This run uses the ASAP7 PDK with modified .lib files. The gates' delay, capacitance and power values were changed, so the results differ from those of the original ASAP7. The other PDK files (.lef, .gds, wire RC) are unchanged.

[src/rtl/div_pkg.sv]
// Shared constants for the sequential divider: default operand width and FSM encoding.
package div_pkg;
  localparam int DIV_WIDTH = 16;

  localparam logic [1:0] IDLE = 2'd0;
  localparam logic [1:0] RUN  = 2'd1;
  localparam logic [1:0] FIN  = 2'd2;
endpackage

[src/rtl/div_step.sv]
// One restoring-division step, purely combinational: shift in a dividend bit, trial-subtract.
// The compare is done one bit wider than the remainder so it can never overflow.
module div_step
  import div_pkg::*;
#(
  parameter int WIDTH = DIV_WIDTH
) (
  input  logic [WIDTH:0]   rem,
  input  logic             bit_in,
  input  logic [WIDTH-1:0] divisor,
  output logic [WIDTH:0]   rem_next,
  output logic             q_bit
);
  logic [WIDTH+1:0] shifted;

  always_comb begin
    shifted  = {rem, bit_in};
    q_bit    = (shifted >= {2'b00, divisor});
    rem_next = q_bit ? (WIDTH+1)'(shifted - {2'b00, divisor}) : shifted[WIDTH:0];
  end
endmodule

[src/rtl/seq_div.sv]
// Unsigned restoring divider, one quotient bit per clock; done WIDTH clocks after start (next clock on /0).
// start is ignored while busy; results hold until the next accepted division completes.
module seq_div
  import div_pkg::*;
#(
  parameter int WIDTH = DIV_WIDTH
) (
  input  logic             clk,
  input  logic             rst_n,
  input  logic             start,
  input  logic [WIDTH-1:0] dividend,
  input  logic [WIDTH-1:0] divisor,
  output logic             busy,
  output logic             done,
  output logic [WIDTH-1:0] quotient,
  output logic [WIDTH-1:0] remainder,
  output logic             div_by_zero
);
  localparam int CW = $clog2(WIDTH + 1);
  localparam logic [CW-1:0] LAST = CW'(WIDTH - 1);

  logic [1:0]       state;
  logic [WIDTH:0]   rem;
  logic [WIDTH-1:0] dvd;
  logic [WIDTH-1:0] dsr;
  logic [CW-1:0]    cnt;
  logic [WIDTH:0]   rem_next;
  logic             q_bit;

  // dvd doubles as the quotient: dividend bits shift out the top, quotient bits shift in the bottom
  div_step #(.WIDTH(WIDTH)) u_step (
    .rem      (rem),
    .bit_in   (dvd[WIDTH-1]),
    .divisor  (dsr),
    .rem_next (rem_next),
    .q_bit    (q_bit)
  );

  always_ff @(posedge clk or negedge rst_n) begin
    if (!rst_n) begin
      state       <= IDLE;
      rem         <= '0;
      dvd         <= '0;
      dsr         <= '0;
      cnt         <= '0;
      quotient    <= '0;
      remainder   <= '0;
      div_by_zero <= 1'b0;
    end else begin
      case (state)
        IDLE, FIN: begin
          if (start) begin
            dvd <= dividend;
            dsr <= divisor;
            rem <= '0;
            cnt <= '0;
            if (divisor == '0) begin
              state       <= FIN;
              quotient    <= '1;
              remainder   <= dividend;
              div_by_zero <= 1'b1;
            end else begin
              state <= RUN;
            end
          end else begin
            state <= IDLE;
          end
        end
        RUN: begin
          rem <= rem_next;
          dvd <= {dvd[WIDTH-2:0], q_bit};
          cnt <= cnt + 1'b1;
          if (cnt == LAST) begin
            state       <= FIN;
            quotient    <= {dvd[WIDTH-2:0], q_bit};
            remainder   <= rem_next[WIDTH-1:0];
            div_by_zero <= 1'b0;
          end
        end
        default: state <= IDLE;
      endcase
    end
  end

  assign busy = (state == RUN);
  assign done = (state == FIN);
endmodule

[config.mk]
export PLATFORM = asap7
export DESIGN_NAME = seq_div
export DESIGN_NICKNAME = d
export VERILOG_FILES = /design/src/rtl/div_pkg.sv /design/src/rtl/div_step.sv /design/src/rtl/seq_div.sv
export SDC_FILE = /design/constraint.sdc
export NUM_CORES = 1
export LEC_CHECK = 0
export BC_NLDM_LIB_FILES = /design/modified/asap7sc7p5t_AO_RVT_FF_nldm_211120.lib /design/modified/asap7sc7p5t_INVBUF_RVT_FF_nldm_220122.lib /design/modified/asap7sc7p5t_OA_RVT_FF_nldm_211120.lib /design/modified/asap7sc7p5t_SIMPLE_RVT_FF_nldm_211120.lib /design/modified/asap7sc7p5t_SEQ_RVT_FF_nldm_220123.lib
export BUFFER_PORTS_ARGS = -buffer_cell BUFx2_ASAP7_75t_R
export CAP_MARGIN = 20
export CORE_AREA = 2 2 16.2 16.4
export CORNER = BC
export DETAILED_ROUTE_END_ITERATION = 8
export DIE_AREA = 0 0 18.2 18.4
export GPL_ROUTABILITY_DRIVEN = 0
export RECOVER_POWER = 50
export SETUP_SLACK_MARGIN = 50.0
export SYNTH_ARGS = -nofsm -noshare
export SYNTH_HDL_FRONTEND = slang
export SYNTH_SLANG_ARGS = --single-unit
[constraint.sdc]
# times in ps, capacitances in fF
create_clock -name clk -period 393 [get_ports clk]
set_clock_uncertainty 5 [all_clocks]
set_input_delay 78.6 -clock clk [delete_from_list [all_inputs] [get_ports clk]]
set_output_delay 78.6 -clock clk [all_outputs]
set_load 5 [all_outputs]
[asap7_excerpts/config.mk]
# Excerpt of asap7/config.mk
# A value set with ?= is a default, which the design's own settings replace.
export DONT_USE_CELLS          = *x1p*_ASAP7* *xp*_ASAP7*
export DONT_USE_CELLS          += SDF* ICG*
export MIN_ROUTING_LAYER       ?= M2
export MIN_CLK_ROUTING_LAYER   ?= M4
export MAX_ROUTING_LAYER       ?= M7
[asap7_excerpts/tech.lef]
# Excerpt of asap7/lef/asap7_tech_1x_201209.lef
LAYER M1
  TYPE ROUTING ;
  DIRECTION VERTICAL ;
  PITCH 0.036 ;
  WIDTH 0.018 ;
END M1
LAYER M2
  TYPE ROUTING ;
  DIRECTION HORIZONTAL ;
  WIDTH 0.018 ;
  PITCH 0.045 0.036 ;
END M2
LAYER M3
  TYPE ROUTING ;
  DIRECTION VERTICAL ;
  PITCH 0.036 ;
  WIDTH 0.018 ;
END M3
LAYER M4
  TYPE ROUTING ;
  DIRECTION HORIZONTAL ;
  PITCH 0.048 ;
  WIDTH 0.024 ;
END M4
LAYER M5
  TYPE ROUTING ;
  DIRECTION VERTICAL ;
  PITCH 0.048 ;
  WIDTH 0.024 ;
END M5
LAYER M6
  TYPE ROUTING ;
  DIRECTION HORIZONTAL ;
  PITCH 0.064 ;
  WIDTH 0.032 ;
END M6
LAYER M7
  TYPE ROUTING ;
  DIRECTION VERTICAL ;
  PITCH 0.064 ;
  WIDTH 0.032 ;
  TYPE ROUTING ;
  DIRECTION VERTICAL ;
END M7
# Excerpt of asap7/lef/asap7sc7p5t_28_R_1x_220121a.lef
SITE asap7sc7p5t
  CLASS CORE ;
  SIZE 0.054 BY 0.270 ;
END asap7sc7p5t
[asap7_excerpts/setRC.tcl]
# Excerpt of asap7/setRC.tcl
# Resistance in kohm and capacitance in fF, per um of wire. Final timing uses extracted values instead.
set_layer_rc -layer M2 -resistance 4.62311E-02 -capacitance 1.84542E-01
set_layer_rc -layer M3 -resistance 3.63251E-02 -capacitance 1.53955E-01
set_layer_rc -layer M4 -resistance 2.03083E-02 -capacitance 1.89434E-01
set_layer_rc -layer M5 -resistance 1.93005E-02 -capacitance 1.71593E-01
set_layer_rc -layer M6 -resistance 1.18619E-02 -capacitance 1.76146E-01
set_layer_rc -layer M7 -resistance 1.25311E-02 -capacitance 1.47030E-01
set_wire_rc -signal -resistance 3.23151E-02 -capacitance 1.73323E-01
set_wire_rc -clock -resistance 5.13971E-02 -capacitance 1.44549E-01
[asap7_excerpts/modified/cells.lib]
/* Modified .lib (not the original ASAP7 values) */
/* An excerpt, not the whole library; the values are the modified ones that the flow read. Cells:
   for some kinds of gate, the type with the most instances after synthesis. Some cells of the worst
   setup path after synthesis are included. Delay tables are given for some arcs of that path, cut
   to the rows and columns near its slews and loads. Where several tables fit an arc's edges, the
   slowest sets its delay; tables that set no delay on this path are left out. Further tables are
   examples, with their first few index points only. All files have the units and conditions of the
   first. Everything else is left out. */
/* /design/modified/asap7sc7p5t_AO_RVT_FF_nldm_211120.lib (modified) */
library (asap7sc7p5t_AO_RVT_FF_nldm_211120) {
  delay_model : table_lookup;
  capacitive_load_unit (1,ff);
  leakage_power_unit : "1pW";
  time_unit : "1ps";
  voltage_unit : "1V";
  nom_voltage : 0.77;
  lu_table_template (delay_template_7x7_x1) {
    variable_1 : input_net_transition;
    variable_2 : total_output_net_capacitance;
  }
  power_lut_template (power_template_7x7_x1) {
    variable_1 : input_transition_time;
    variable_2 : total_output_net_capacitance;
  }
  cell (AO21x1_ASAP7_75t_R) {
    area : 0.08748;
    leakage_power () {
      value : 146.807;
    }
    pin (Y) {
      direction : output;
      function : "(A1 * A2) + (B)";
      timing () {
        related_pin : "A1";
        timing_sense : positive_unate;
        timing_type : combinational;
        cell_rise (delay_template_7x7_x1) {
          index_1 ("5, 10");
          index_2 ("0.72, 1.44, 2.88");
          values ( \
            "17.5969, 20.8431, 26.6576", \
            "18.8498, 22.1014, 27.9082" \
          );
        }
      }
      internal_power () {
        related_pin : "B";
        when : "(!A1 * !A2)";
        rise_power (power_template_7x7_x1) {
          index_1 ("5, 10");
          index_2 ("0.72, 1.44, 2.88");
          values ( \
            "0.20802, 0.217806, 0.226293", \
            "0.198032, 0.206085, 0.214869" \
          );
        }
      }
    }
    pin (A1) {
      direction : input;
      capacitance : 0.527007;
    }
    pin (A2) {
      direction : input;
      capacitance : 0.539047;
    }
    pin (B) {
      direction : input;
      capacitance : 0.539294;
    }
  }
}
/* /design/modified/asap7sc7p5t_INVBUF_RVT_FF_nldm_220122.lib (modified) */
library (asap7sc7p5t_INVBUF_RVT_FF_nldm_211120) {
  lu_table_template (delay_template_7x7_x1) {
    variable_1 : input_net_transition;
    variable_2 : total_output_net_capacitance;
  }
  cell (BUFx2_ASAP7_75t_R) {
    area : 0.0729;
    leakage_power () {
      value : 119.161;
    }
    pin (Y) {
      direction : output;
      function : "A";
    }
    pin (A) {
      direction : input;
      capacitance : 0.525108;
    }
  }
  cell (BUFx3_ASAP7_75t_R) {
    area : 0.08748;
    pin (Y) {
      direction : output;
      function : "A";
      timing () {
        related_pin : "A";
        timing_sense : positive_unate;
        timing_type : combinational;
        cell_rise (delay_template_7x7_x1) {
          index_1 ("20, 40");
          index_2 ("2.88, 5.76, 11.52, 23.04");
          values ( \
            "21.1689, 24.6772, 31.0468, 43.4945", \
            "25.5655, 29.1132, 35.5944, 47.987" \
          );
        }
      }
    }
    pin (A) {
      direction : input;
      capacitance : 0.631097;
    }
  }
  cell (INVx1_ASAP7_75t_R) {
    area : 0.04374;
    leakage_power () {
      value : 68.8202;
    }
    pin (Y) {
      direction : output;
      function : "!A";
      timing () {
        related_pin : "A";
        timing_sense : negative_unate;
        timing_type : combinational;
        cell_rise (delay_template_7x7_x1) {
          index_1 ("20, 40, 80");
          index_2 ("0.72, 1.44");
          values ( \
            "9.98929, 13.2878", \
            "13.32, 17.6941", \
            "17.9031, 23.9087" \
          );
        }
      }
    }
    pin (A) {
      direction : input;
      capacitance : 0.567484;
    }
  }
}
/* /design/modified/asap7sc7p5t_OA_RVT_FF_nldm_211120.lib (modified) */
library (asap7sc7p5t_OA_RVT_FF_nldm_211120) {
  lu_table_template (delay_template_7x7_x1) {
    variable_1 : input_net_transition;
    variable_2 : total_output_net_capacitance;
  }
  power_lut_template (power_template_7x7_x1) {
    variable_1 : input_transition_time;
    variable_2 : total_output_net_capacitance;
  }
  cell (OA211x2_ASAP7_75t_R) {
    area : 0.11664;
    leakage_power () {
      value : 176.891;
    }
    pin (Y) {
      direction : output;
      function : "(A1 * B * C) + (A2 * B * C)";
      timing () {
        related_pin : "A2";
        timing_sense : positive_unate;
        timing_type : combinational;
        cell_fall (delay_template_7x7_x1) {
          index_1 ("10, 20, 40, 80");
          index_2 ("1.44, 2.88, 5.76, 11.52");
          values ( \
            "35.1007, 39.252, 46.034, 57.5326", \
            "39.6589, 43.8106, 50.5183, 62.0168", \
            "48.0597, 52.1774, 58.92, 70.5208", \
            "60.6007, 64.9709, 72.0495, 83.8471" \
          );
        }
      }
      internal_power () {
        related_pin : "C";
        when : "(!A1 * A2 * B)";
        rise_power (power_template_7x7_x1) {
          index_1 ("5, 10");
          index_2 ("1.44, 2.88, 5.76");
          values ( \
            "0.309595, 0.317688, 0.330145", \
            "0.306724, 0.314543, 0.327108" \
          );
        }
      }
    }
    pin (A1) {
      direction : input;
      capacitance : 0.541166;
    }
    pin (A2) {
      direction : input;
      capacitance : 0.570419;
    }
    pin (B) {
      direction : input;
      capacitance : 0.437017;
    }
    pin (C) {
      direction : input;
      capacitance : 0.447261;
    }
  }
  cell (OA22x2_ASAP7_75t_R) {
    area : 0.1458;
    pin (Y) {
      direction : output;
      function : "(A1 * B1) + (A1 * B2) + (A2 * B1) + (A2 * B2)";
      timing () {
        related_pin : "B1";
        timing_sense : positive_unate;
        timing_type : combinational;
        when : "(A1 * !A2 * !B2)";
        cell_rise (delay_template_7x7_x1) {
          index_1 ("10, 20, 40");
          index_2 ("1.44, 2.88, 5.76");
          values ( \
            "26.6163, 30.4358, 36.9572", \
            "29.5477, 33.3323, 39.8292", \
            "34.0532, 37.9388, 44.6049" \
          );
        }
      }
    }
    pin (A1) {
      direction : input;
      capacitance : 0.610814;
    }
    pin (A2) {
      direction : input;
      capacitance : 0.649591;
    }
    pin (B1) {
      direction : input;
      capacitance : 0.563203;
    }
    pin (B2) {
      direction : input;
      capacitance : 0.618206;
    }
  }
}
/* /design/modified/asap7sc7p5t_SIMPLE_RVT_FF_nldm_211120.lib (modified) */
library (asap7sc7p5t_SIMPLE_RVT_FF_nldm_250407) {
  lu_table_template (delay_template_7x7) {
    variable_1 : input_net_transition;
    variable_2 : total_output_net_capacitance;
  }
  cell (AND2x2_ASAP7_75t_R) {
    area : 0.08748;
    pin (Y) {
      direction : output;
      function : "(A * B)";
      timing () {
        related_pin : "B";
        timing_sense : positive_unate;
        timing_type : combinational;
        cell_rise (delay_template_7x7) {
          index_1 ("10, 20");
          index_2 ("1.44, 2.88");
          values ( \
            "27.2126, 31.4634", \
            "31.7458, 35.9944" \
          );
        }
      }
    }
    pin (A) {
      direction : input;
      capacitance : 0.51463;
    }
    pin (B) {
      direction : input;
      capacitance : 0.52508;
    }
  }
  cell (AND3x1_ASAP7_75t_R) {
    area : 0.08748;
    cell_leakage_power : 84.4718;
    leakage_power () {
      value : 84.4718;
    }
    pin (Y) {
      direction : output;
      function : "(A * B * C)";
    }
    pin (A) {
      direction : input;
      capacitance : 0.594523;
    }
    pin (B) {
      direction : input;
      capacitance : 0.557327;
    }
    pin (C) {
      direction : input;
      capacitance : 0.587329;
    }
  }
  cell (FAx1_ASAP7_75t_R) {
    area : 0.20412;
    pin (CON) {
      direction : output;
      function : "(!A * !B) + (!A * !CI) + (!B * !CI)";
      timing () {
        related_pin : "CI";
        timing_sense : negative_unate;
        timing_type : combinational;
        when : "(A * !B)";
        cell_fall (delay_template_7x7) {
          index_1 ("10, 20, 40");
          index_2 ("1.44, 2.88");
          values ( \
            "22.3236, 30.9312", \
            "26.6485, 35.2796", \
            "33.7296, 43.8745" \
          );
        }
      }
    }
    pin (SN) {
      direction : output;
      function : "(A * B * !CI) + (A * !B * CI) + (!A * B * CI) + (!A * !B * !CI)";
    }
    pin (A) {
      direction : input;
      capacitance : 1.51203;
    }
    pin (B) {
      direction : input;
      capacitance : 1.65907;
    }
    pin (CI) {
      direction : input;
      capacitance : 1.22195;
    }
  }
  cell (MAJx2_ASAP7_75t_R) {
    area : 0.13122;
    cell_leakage_power : 284.623;
    leakage_power () {
      value : 284.623;
    }
    pin (Y) {
      direction : output;
      function : "(A * B) + (A * C) + (B * C)";
    }
    pin (A) {
      direction : input;
      capacitance : 0.488466;
    }
    pin (B) {
      direction : input;
      capacitance : 0.925518;
    }
    pin (C) {
      direction : input;
      capacitance : 0.797024;
    }
  }
  cell (NAND2x1_ASAP7_75t_R) {
    area : 0.08748;
    cell_leakage_power : 77.4042;
    leakage_power () {
      value : 77.4042;
    }
    pin (Y) {
      direction : output;
      function : "(!A) + (!B)";
      timing () {
        related_pin : "A";
        timing_sense : negative_unate;
        timing_type : combinational;
        cell_rise (delay_template_7x7) {
          index_1 ("5, 10, 20");
          index_2 ("0.72, 1.44");
          values ( \
            "12.7957, 16.0994", \
            "15.5001, 18.8235", \
            "20.2856, 24.24" \
          );
        }
      }
    }
    pin (A) {
      direction : input;
      capacitance : 0.873974;
    }
    pin (B) {
      direction : input;
      capacitance : 0.875246;
    }
  }
  cell (NOR2x1_ASAP7_75t_R) {
    area : 0.08748;
    cell_leakage_power : 67.8919;
    leakage_power () {
      value : 67.8919;
    }
    pin (Y) {
      direction : output;
      function : "(!A * !B)";
      timing () {
        related_pin : "A";
        timing_sense : negative_unate;
        timing_type : combinational;
        cell_rise (delay_template_7x7) {
          index_1 ("5, 10");
          index_2 ("0.72, 1.44, 2.88");
          values ( \
            "7.96274, 10.1797, 14.5158", \
            "9.39302, 11.6807, 16.0385" \
          );
        }
      }
    }
    pin (A) {
      direction : input;
      capacitance : 1.08944;
    }
    pin (B) {
      direction : input;
      capacitance : 1.10419;
    }
  }
  cell (OR3x1_ASAP7_75t_R) {
    area : 0.08748;
    cell_leakage_power : 95.3768;
    leakage_power () {
      value : 95.3768;
    }
    pin (Y) {
      direction : output;
      function : "(A) + (B) + (C)";
      timing () {
        related_pin : "A";
        timing_sense : positive_unate;
        timing_type : combinational;
        cell_rise (delay_template_7x7) {
          index_1 ("5, 10");
          index_2 ("0.72, 1.44");
          values ( \
            "9.68596, 11.7041", \
            "11.0504, 13.0711" \
          );
        }
      }
    }
    pin (A) {
      direction : input;
      capacitance : 0.477197;
    }
    pin (B) {
      direction : input;
      capacitance : 0.447627;
    }
    pin (C) {
      direction : input;
      capacitance : 0.471776;
    }
  }
  cell (TIEHIx1_ASAP7_75t_R) {
    area : 0.04374;
    cell_leakage_power : 1.40105;
    leakage_power () {
      value : 1.40105;
    }
    pin (H) {
      direction : output;
      function : "1";
    }
  }
  cell (XNOR2x2_ASAP7_75t_R) {
    area : 0.16038;
    cell_leakage_power : 308.73;
    leakage_power () {
      value : 308.73;
    }
    pin (Y) {
      direction : output;
      function : "(A * B) + (!A * !B)";
      timing () {
        related_pin : "A";
        timing_sense : non_unate;
        timing_type : combinational;
        cell_rise (delay_template_7x7) {
          index_1 ("5, 10, 20");
          index_2 ("1.44, 2.88, 5.76");
          values ( \
            "19.6985, 21.8526, 25.7198", \
            "20.7962, 22.9553, 26.8187", \
            "22.7173, 24.8737, 28.747" \
          );
        }
      }
    }
    pin (A) {
      direction : input;
      capacitance : 0.952371;
    }
    pin (B) {
      direction : input;
      capacitance : 0.892619;
    }
  }
}
/* /design/modified/asap7sc7p5t_SEQ_RVT_FF_nldm_220123.lib (modified) */
library (asap7sc7p5t_SEQ_RVT_FF_nldm_220123) {
  lu_table_template (delay_template_7x7) {
    variable_1 : input_net_transition;
    variable_2 : total_output_net_capacitance;
  }
  power_lut_template (passive_power_template_7x1) {
    variable_1 : input_transition_time;
  }
  cell (DFFASRHQNx1_ASAP7_75t_R) {
    area : 0.37908;
    leakage_power () {
      value : 251.686;
    }
    pin (QN) {
      direction : output;
      function : "IQN";
      timing () {
        related_pin : "CLK";
        timing_sense : non_unate;
        timing_type : rising_edge;
        cell_fall (delay_template_7x7) {
          index_1 ("5, 10");
          index_2 ("1.44, 2.88, 5.76, 11.52");
          values ( \
            "42.4627, 49.0944, 59.2094, 75.522", \
            "44.0768, 50.7092, 60.8211, 77.1331" \
          );
        }
      }
    }
    pin (CLK) {
      direction : input;
      capacitance : 0.387427;
      internal_power () {
        when : "(!D * !RESETN * !SETN * !QN)";
        rise_power (passive_power_template_7x1) {
          index_1 ("5, 10, 20");
          values ( \
            "0.558615, 0.550532, 0.542703" \
          );
        }
      }
    }
    pin (D) {
      direction : input;
      capacitance : 0.48004;
    }
    pin (RESETN) {
      direction : input;
      capacitance : 0.61824;
    }
    pin (SETN) {
      direction : input;
      capacitance : 0.896634;
    }
    ff (IQN,IQNN) {
      clear : "!SETN";
      clocked_on : "CLK";
      next_state : "!D";
      preset : "!RESETN";
    }
  }
}
The following results are with the modified .lib, not the original.
* Word-level counts from Yosys, hierarchy flattened
Index checks and enable logic that the tools add are counted.
** Word-level totals
- Output and inout port bits :: 35
- Word-level logic and storage cells :: 47
- Bits in registers :: 89
** Operators by class
- Reduce and logical (&&, ||, !) cells :: 7
- Mux-type cells :: 23
- Eq/ne operators :: 6
- Magnitude comparators :: 1
- Add/sub/neg operators :: 2
** Operator list (number)
- $mux W16 :: 7
- $pmux W16 S2 :: 3
- $mux W17 :: 2
- $pmux W17 S2 :: 1
- $ge A18 B16 Y1 :: 1
- $sub A17 B16 Y17 :: 1
- $logic_not A16 Y1 :: 1
- $pmux W5 S2 :: 1
- $mux W2 :: 3
- $add A5 B1 Y5 const B :: 1
- $eq A5 B4 Y1 const B :: 1
- $mux W5 :: 1
- $ne A2 B2 Y1 const B :: 2
- $pmux W2 S2 :: 1
- $reduce_and A2 Y1 :: 2
- $reduce_and A4 Y1 :: 1
- $mux W1 :: 3
- $eq A2 B1 Y1 const B :: 1
- $eq A2 B2 Y1 const B :: 1
- $logic_not A2 Y1 :: 1
- $ne A2 B1 Y1 const B :: 1
- $pmux W1 S2 :: 1
- $reduce_bool A2 Y1 :: 1
- $reduce_or A2 Y1 :: 1

* Depth between registers and ports, before layout
- Word-level depth :: 4
- Gate-level depth with buffers :: 11
- Mapped depth without buffers :: 10

* Cells and area by module
A second synthesis with hierarchy kept.
** Second synthesis, totals
- Cells, all modules :: 644
- Area total of the unflattened synthesis :: 87.888 um^2
** Modules (own cells, without submodules)
- seq_div :: seq. area each 33.738 um^2, area each 63.685 um^2, instances 1, cells an instance 433
- div_step :: seq. area each 0.000 um^2, area each 24.203 um^2, instances 1, cells an instance 211

* Worst setup path after synthesis
No wires, ideal clock.
- Path type :: flip-flop to flip-flop
- Start :: reg dsr[0]
- End :: reg remainder[1]
- Required time :: 372.3 ps
- Period minus slack after synthesis :: 398.8 ps
- Cell stages (with the launch flop) :: 12
- Path buffers :: 1
- Arrival time :: 378.1 ps
- Slack :: -5.8 ps
- Cells stage by stage :: DFFASRHQNx1 -> INVx1 -> AND2x2 -> FAx1 -> MAJx2 -> OA211x2 -> OA211x2 -> OAI21x1 -> BUFx3 -> AND3x1 -> OA21x2 -> OA22x2
** On the way
- Word-level cells in the longest chain between the ends :: 4
- Elaborated cells between the ends (all ways) :: 5
- Classes of those cells :: add/sub (1); order compare (1); mux (3)
** RTL lines
- start, declared :: RTL line seq_div.sv:25 : logic [WIDTH-1:0] dsr;
- start signal, assigned :: RTL line seq_div.sv:54 : dsr <= divisor;
- $sub A17 B16 Y17 / $ge A18 B16 Y1 (equally long branches) :: RTL line div_step.sv:19, div_step.sv:18
- $mux W17 * :: RTL line div_step.sv:19 : rem_next = q_bit ? (WIDTH+1)'(shifted - {2'b00, divisor}) : shifted[WIDTH:0];
- $mux W16 * :: RTL line seq_div.sv:73 : if (cnt == LAST) begin
- $pmux W16 S2 * :: RTL line seq_div.sv:50 : case (state)
- end signal, assigned :: RTL line seq_div.sv:60 : remainder <= dividend;
- end signal, assigned :: RTL line seq_div.sv:76 : remainder <= rem_next[WIDTH-1:0];
- end, declared :: RTL line seq_div.sv:16 : output logic [WIDTH-1:0] remainder,
Every way passes the cells marked *; elsewhere a longest branch is shown, timed or not. The select of a mux whose other input is x is not followed.
A chain may end at the register's enable or synchronous reset.

* Worst setup path after layout
- Start :: reg dsr[0]
- End :: reg remainder[13]
Same word-level chain as after synthesis.

* The excerpt's cells in the synthesized netlist
** Instances and area
- DFFASRHQNx1 :: number 89, total area 33.738 um^2
- INVx1 :: number 65, total area 2.843 um^2
- AO21x1 :: number 54, total area 4.724 um^2
- AND3x1 :: number 37, total area 3.237 um^2
- OA211x2 :: number 29, total area 3.383 um^2
- AND2x2 :: number 27, total area 2.362 um^2
- NAND2x1 :: number 27, total area 2.362 um^2
- BUFx2 :: number 27, total area 1.968 um^2
- NOR2x1 :: number 19, total area 1.662 um^2
- XNOR2x2 :: number 18, total area 2.887 um^2
- OR3x1 :: number 13, total area 1.137 um^2
- OA22x2 :: number 9, total area 1.312 um^2
- MAJx2 :: number 4, total area 0.525 um^2
- BUFx3 :: number 3, total area 0.262 um^2
- FAx1 :: number 1, total area 0.204 um^2
- TIEHIx1 :: number 1, total area 0.044 um^2
- types not in the excerpt (22) :: number 140, total area 16.650 um^2
- total :: number 563, total area 79.301 um^2

* Worst setup path after synthesis, arc by arc
No wires, ideal clock.
** Start of the path
- Path type :: flip-flop to flip-flop
- Clock arrival at the launching flip-flop :: 0.0 ps
** Arc by arc
- DFFASRHQNx1 :: pins CLK->QN, transitions rise->fall, input transition 0.0 ps, fanout 5, load capacitance 3.01 fF, arc delay 47.9 ps, output arrival 47.9 ps
- INVx1 :: pins A->Y, transitions fall->rise, input transition 28.8 ps, fanout 2, load capacitance 1.05 fF, arc delay 13.2 ps, output arrival 61.1 ps
- AND2x2 :: pins B->Y, transitions rise->rise, input transition 15.8 ps, fanout 1, load capacitance 1.22 fF, arc delay 29.2 ps, output arrival 90.3 ps
- FAx1 :: pins CI->CON, transitions rise->fall, input transition 13.9 ps, fanout 2, load capacitance 1.67 fF, arc delay 25.4 ps, output arrival 115.7 ps
- MAJx2 :: pins C->Y, transitions fall->fall, input transition 40.8 ps, fanout 2, load capacitance 1.22 fF, arc delay 38.8 ps, output arrival 154.5 ps
- OA211x2 :: pins A2->Y, transitions fall->fall, input transition 12.5 ps, fanout 3, load capacitance 2.32 fF, arc delay 38.8 ps, output arrival 193.3 ps
- OA211x2 :: pins A2->Y, transitions fall->fall, input transition 20.1 ps, fanout 5, load capacitance 3.90 fF, arc delay 46.2 ps, output arrival 239.5 ps
- OAI21x1 :: pins A2->Y, transitions fall->rise, input transition 25.9 ps, fanout 4, load capacitance 2.74 fF, arc delay 26.1 ps, output arrival 265.6 ps
- BUFx3 :: pins A->Y, transitions rise->rise, input transition 35.8 ps, fanout 10, load capacitance 6.15 fF, arc delay 28.6 ps, output arrival 294.2 ps
- AND3x1 :: pins B->Y, transitions rise->rise, input transition 19.4 ps, fanout 1, load capacitance 0.61 fF, arc delay 32.4 ps, output arrival 326.7 ps
- OA21x2 :: pins A1->Y, transitions rise->rise, input transition 14.8 ps, fanout 2, load capacitance 1.10 fF, arc delay 26.8 ps, output arrival 353.5 ps
- OA22x2 :: pins B1->Y, transitions rise->rise, input transition 12.0 ps, fanout 1, load capacitance 0.48 fF, arc delay 24.6 ps, output arrival 378.1 ps
** At the end point
- Arrival time :: 378.1 ps
- Required time :: 372.3 ps
- Slack :: -5.8 ps

The following results are with the modified .lib, not the original.
==> impl_metrics.py <==
metrics = {
    "critical_path": {
        "crit_required_ps": 433,
        "r2r_end": "remainder[13]",
        "crit_path_end_kind": "flop",
        "ff2ff_path_depth": 10,
        "r2r_slack_ps": 9,
        "cp_data_arrival_time_ps": 424,
        "timing.rr.start": "dsr[0]",
        "critPathMaxFanout": 6,
        "critical_path.startpoint": "dsr[0]",
        "crit_path_start_kind": "flop",
        "crit_type": "flop to flop",
        "endpoint": "remainder[13]",
    },
    "logic_synthesis": {
        "yosysWarnings": 1,
        "synth_top_area_share": 0.425,
        "ys.flop_type": "DFFASRHQNx1",
        "ys_top_cells_by_area": "DFFASRHQNx1 43%, AO21x1 6.0%, AOI21x1 5.0%",
        "synth_common_cells": "89 x DFFASRHQNx1, 65 x INVx1, 54 x AO21x1",
        "synthArstFlopShare": 1.00,
        "synth_area_per_cell_um2": 0.141,
        "synth-seq-cells": 89,
        "yosysTopAreaCell": "DFFASRHQNx1",
        "synth.yosys.seq_area_share": 0.425,
        "syn_inst": 563,
        "yosysUniqueCellTypes": 38,
        "netlist_area_um2": 79.3,
        "synth_most_common_cell": "DFFASRHQNx1",
    },
    "flow_run": {
        "cap_violations": 0,
    },
    "floorplanning": {
        "core_um2": 199,
        "dieArea_um2": 335,
        "ios": 70,
        "num_rows": 52,
        "die_h_um": 18.4,
        "die_x_um": 18.2,
        "start_util": 0.399,
    },
    "global_routing": {
        "grt_pass1_vias": 5395,
        "grt_usage": 0.0682,
        "grt_max_degree": 59,
        "overflow": 0,
        "grt_pass1_wl_um": 2930,
    },
    "drt": {
        "drt_iter0_markers": 201,
        "wl_m3_um": 898,
        "post_drt_wl_per_cell_um": 2.27,
        "dr.pass1.iters": 7,
        "route.detailed.drc": 0,
        "via_count": 5992,
        "vias_per_cell": 7.12,
        "drt-m2-wl_um": 767,
        "wirelength_um": 1910,
        "ant_nets": 0,
        "m4_length_um": 191,
    },
    "outcome": {
        "status": "finished, final reports clean",
    },
    "sta": {
        "report.final.slew_viol_count": 0,
        "fin_setup_tns_ps": 0,
        "finalHoldViolations": 0,
        "rsz0062_at_grt": "true",
        "worst-slew-pin-transition_ps": 176,
        "period_share": 0.978,
        "fmax_mhz": 2600,
        "layout_min_cycle_time_ps": 384,
        "timing.slew.headroom": 0.451,
        "setup_violations": 0,
    },
    "cts": {
        "clk_pin_slew_ps": 23,
        "clk_path_buf_depth": 2,
        "cts_tree": "done",
        "clockRootBuffer": "BUFx4",
        "htree_levels": 3,
        "cts_sinks": 89,
        "cts_buffers": 9,
        "holdBufCountCts": 0,
        "clock_latency_ps": 59,
    },
    "finish": {
        "diodes": 0,
        "nets": 769,
        "final_util": 0.476,
        "layout-drive-gt1-share": 0.352,
        "area_delta_synth_final_pct": 19.2,
    },
    "pwr": {
        "irDropWorstVdd_v": 0.00708,
        "total_leakage_power_nw": 79.8,
        "p_per_area_nw_per_um2": 36800,
        "power.total_mw": 3.48,
    },
    "place": {
        "place_hpwl_um": 1450,
        "port_buffers": 69,
    },
    "min_path": {
        "hold_class": "input pin to flop",
    },
}
-- cells in the final DEF, fill, tap and decap left out, types with 2 or more instances in the layout --
| cell type | Yosys | layout |
|---|---|---|
| BUFx3 | 3 | 24 |
| AND2x2 | 27 | 26 |
| OA211x2 | 29 | 29 |
| XNOR2x1 | 2 | 2 |
| BUFx4 | 0 | 9 |
| AOI22x1 | 4 | 4 |
| INVx3 | 0 | 2 |
| AO221x1 | 4 | 3 |
| NAND2x1 | 27 | 25 |
| NAND2x2 | 0 | 2 |
| AO32x1 | 9 | 9 |
| AO21x1 | 54 | 53 |
| OR3x1 | 13 | 13 |
| OA33x2 | 2 | 2 |
| XNOR2x2 | 18 | 18 |
| AO22x1 | 7 | 7 |
| DFFASRHQNx1 | 89 | 89 |
| INVx1 | 65 | 63 |
| OA21x2 | 24 | 24 |
| NOR2x1 | 19 | 19 |
| TIEHIx1 | 1 | 89 |
| OR2x2 | 11 | 11 |
| INVx2 | 1 | 2 |
| AND2x4 | 1 | 3 |
| BUFx2 | 27 | 70 |
| XOR2x2 | 8 | 8 |
| OAI21x1 | 13 | 13 |
| MAJx2 | 4 | 4 |
| OR4x1 | 4 | 4 |
| BUFx6f | 0 | 5 |
| AOI21x1 | 34 | 34 |
| AND4x1 | 6 | 5 |
| BUFx16f | 0 | 2 |
| AND3x1 | 37 | 37 |
| OR5x1 | 4 | 4 |
| OA22x2 | 9 | 9 |
-- layout make-up --
| type | count | area [um2] |
|---|---|---|
| clock buffers | 12 | 1.71 |
| clock inverters | 4 | 0.379 |
| fillers | 1049 | 104 |
| inverters | 66 | 2.95 |
| multi-input cells | 378 | 40.8 |
| flip-flops and latches | 89 | 33.7 |
| well taps | 104 | 3.03 |
| tie cells | 89 | 3.89 |
| repair buffers | 100 | 8.11 |
-- worst max-delay path, cell delays in order (launching register included) --
cell	delay (ps)
DFFASRHQNx1	49
INVx2	9
AND2x4	24
FAx1	29
MAJx2	35
OA211x2	32
OA211x2	36
OA21x2	30
OA21x2	36
AND4x1	48
OA33x2	35
-- through the flow --
stage          area (um2)  worst slack [ps]  hold WS, ps  instances
2_1_floorplan        83.2             -4.93         35.4        651
4_1_cts              94.4              11.8         30.7        841
6_report             94.6              8.76         32.8        842
3_3_place_gp         91.0              12.3         37.7        814
3_5_place_dp         91.0              3.10         38.2        814
5_1_grt              94.6              2.21         29.3        842
-- where the power goes --
group          total, mW  switching [mW]  internal [mW]
Clock              0.255           0.114          0.141
Sequential          1.10           0.143          0.954
Combinational       2.13           0.785           1.34
Total               3.48            1.04           2.44
-- how the worst min path moves through the flow --
stage,endpoint,from,cells after the start
2_1_floorplan,quotient[0],quotient[0],1
3_3_place_gp,remainder[6],remainder[6],1
3_5_place_dp,remainder[6],remainder[6],1
4_1_cts,dsr[3],divisor[3],2
5_1_grt,dsr[3],divisor[3],2
6_report,dsr[3],divisor[3],2
-- repair_timing --
action / 4_1_cts / 5_1_grt
gates resized for setup: 9 / 6
setup buffers: 10 / 1
gates cloned: 1 / 0
pin swaps: 10 / 9
setup endpoints to repair: 43 / 36
-- state kept, by name, indices dropped and copies added (netlist names) --
register     cells
rem             17
dsr             16
dvd             16
quotient        16
remainder       16
cnt              5
state            2
div_by_zero      1
-- cell families (layout without fill, tap and decap cells) --
kind of cell | after synthesis | in the layout | synth area share
compound gates | 193 | 193 | 0.271
xor+xnor | 28 | 28 | 0.0570
other cells | 1 | 89 | 0.000552
flops | 89 | 89 | 0.425
simple gates | 151 | 152 | 0.172
fa+ha+maj | 5 | 5 | 0.00919
buf+inv | 96 | 182 | 0.0647
-- per-layer routing --
layer | global-route usage | up-vias | part of all wire
M1 | - | 2212 | -
M2 | 0.167 | 3387 | 0.40
M3 | 0.129 | 354 | 0.47
M4 | 0.0211 | 39 | 0.10
M5 | 0.0166 | 0 | 0.026
M6 | 0 | 0 | 0
M7 | 0 | - | 0
Power figures use the tool's default switching activity.
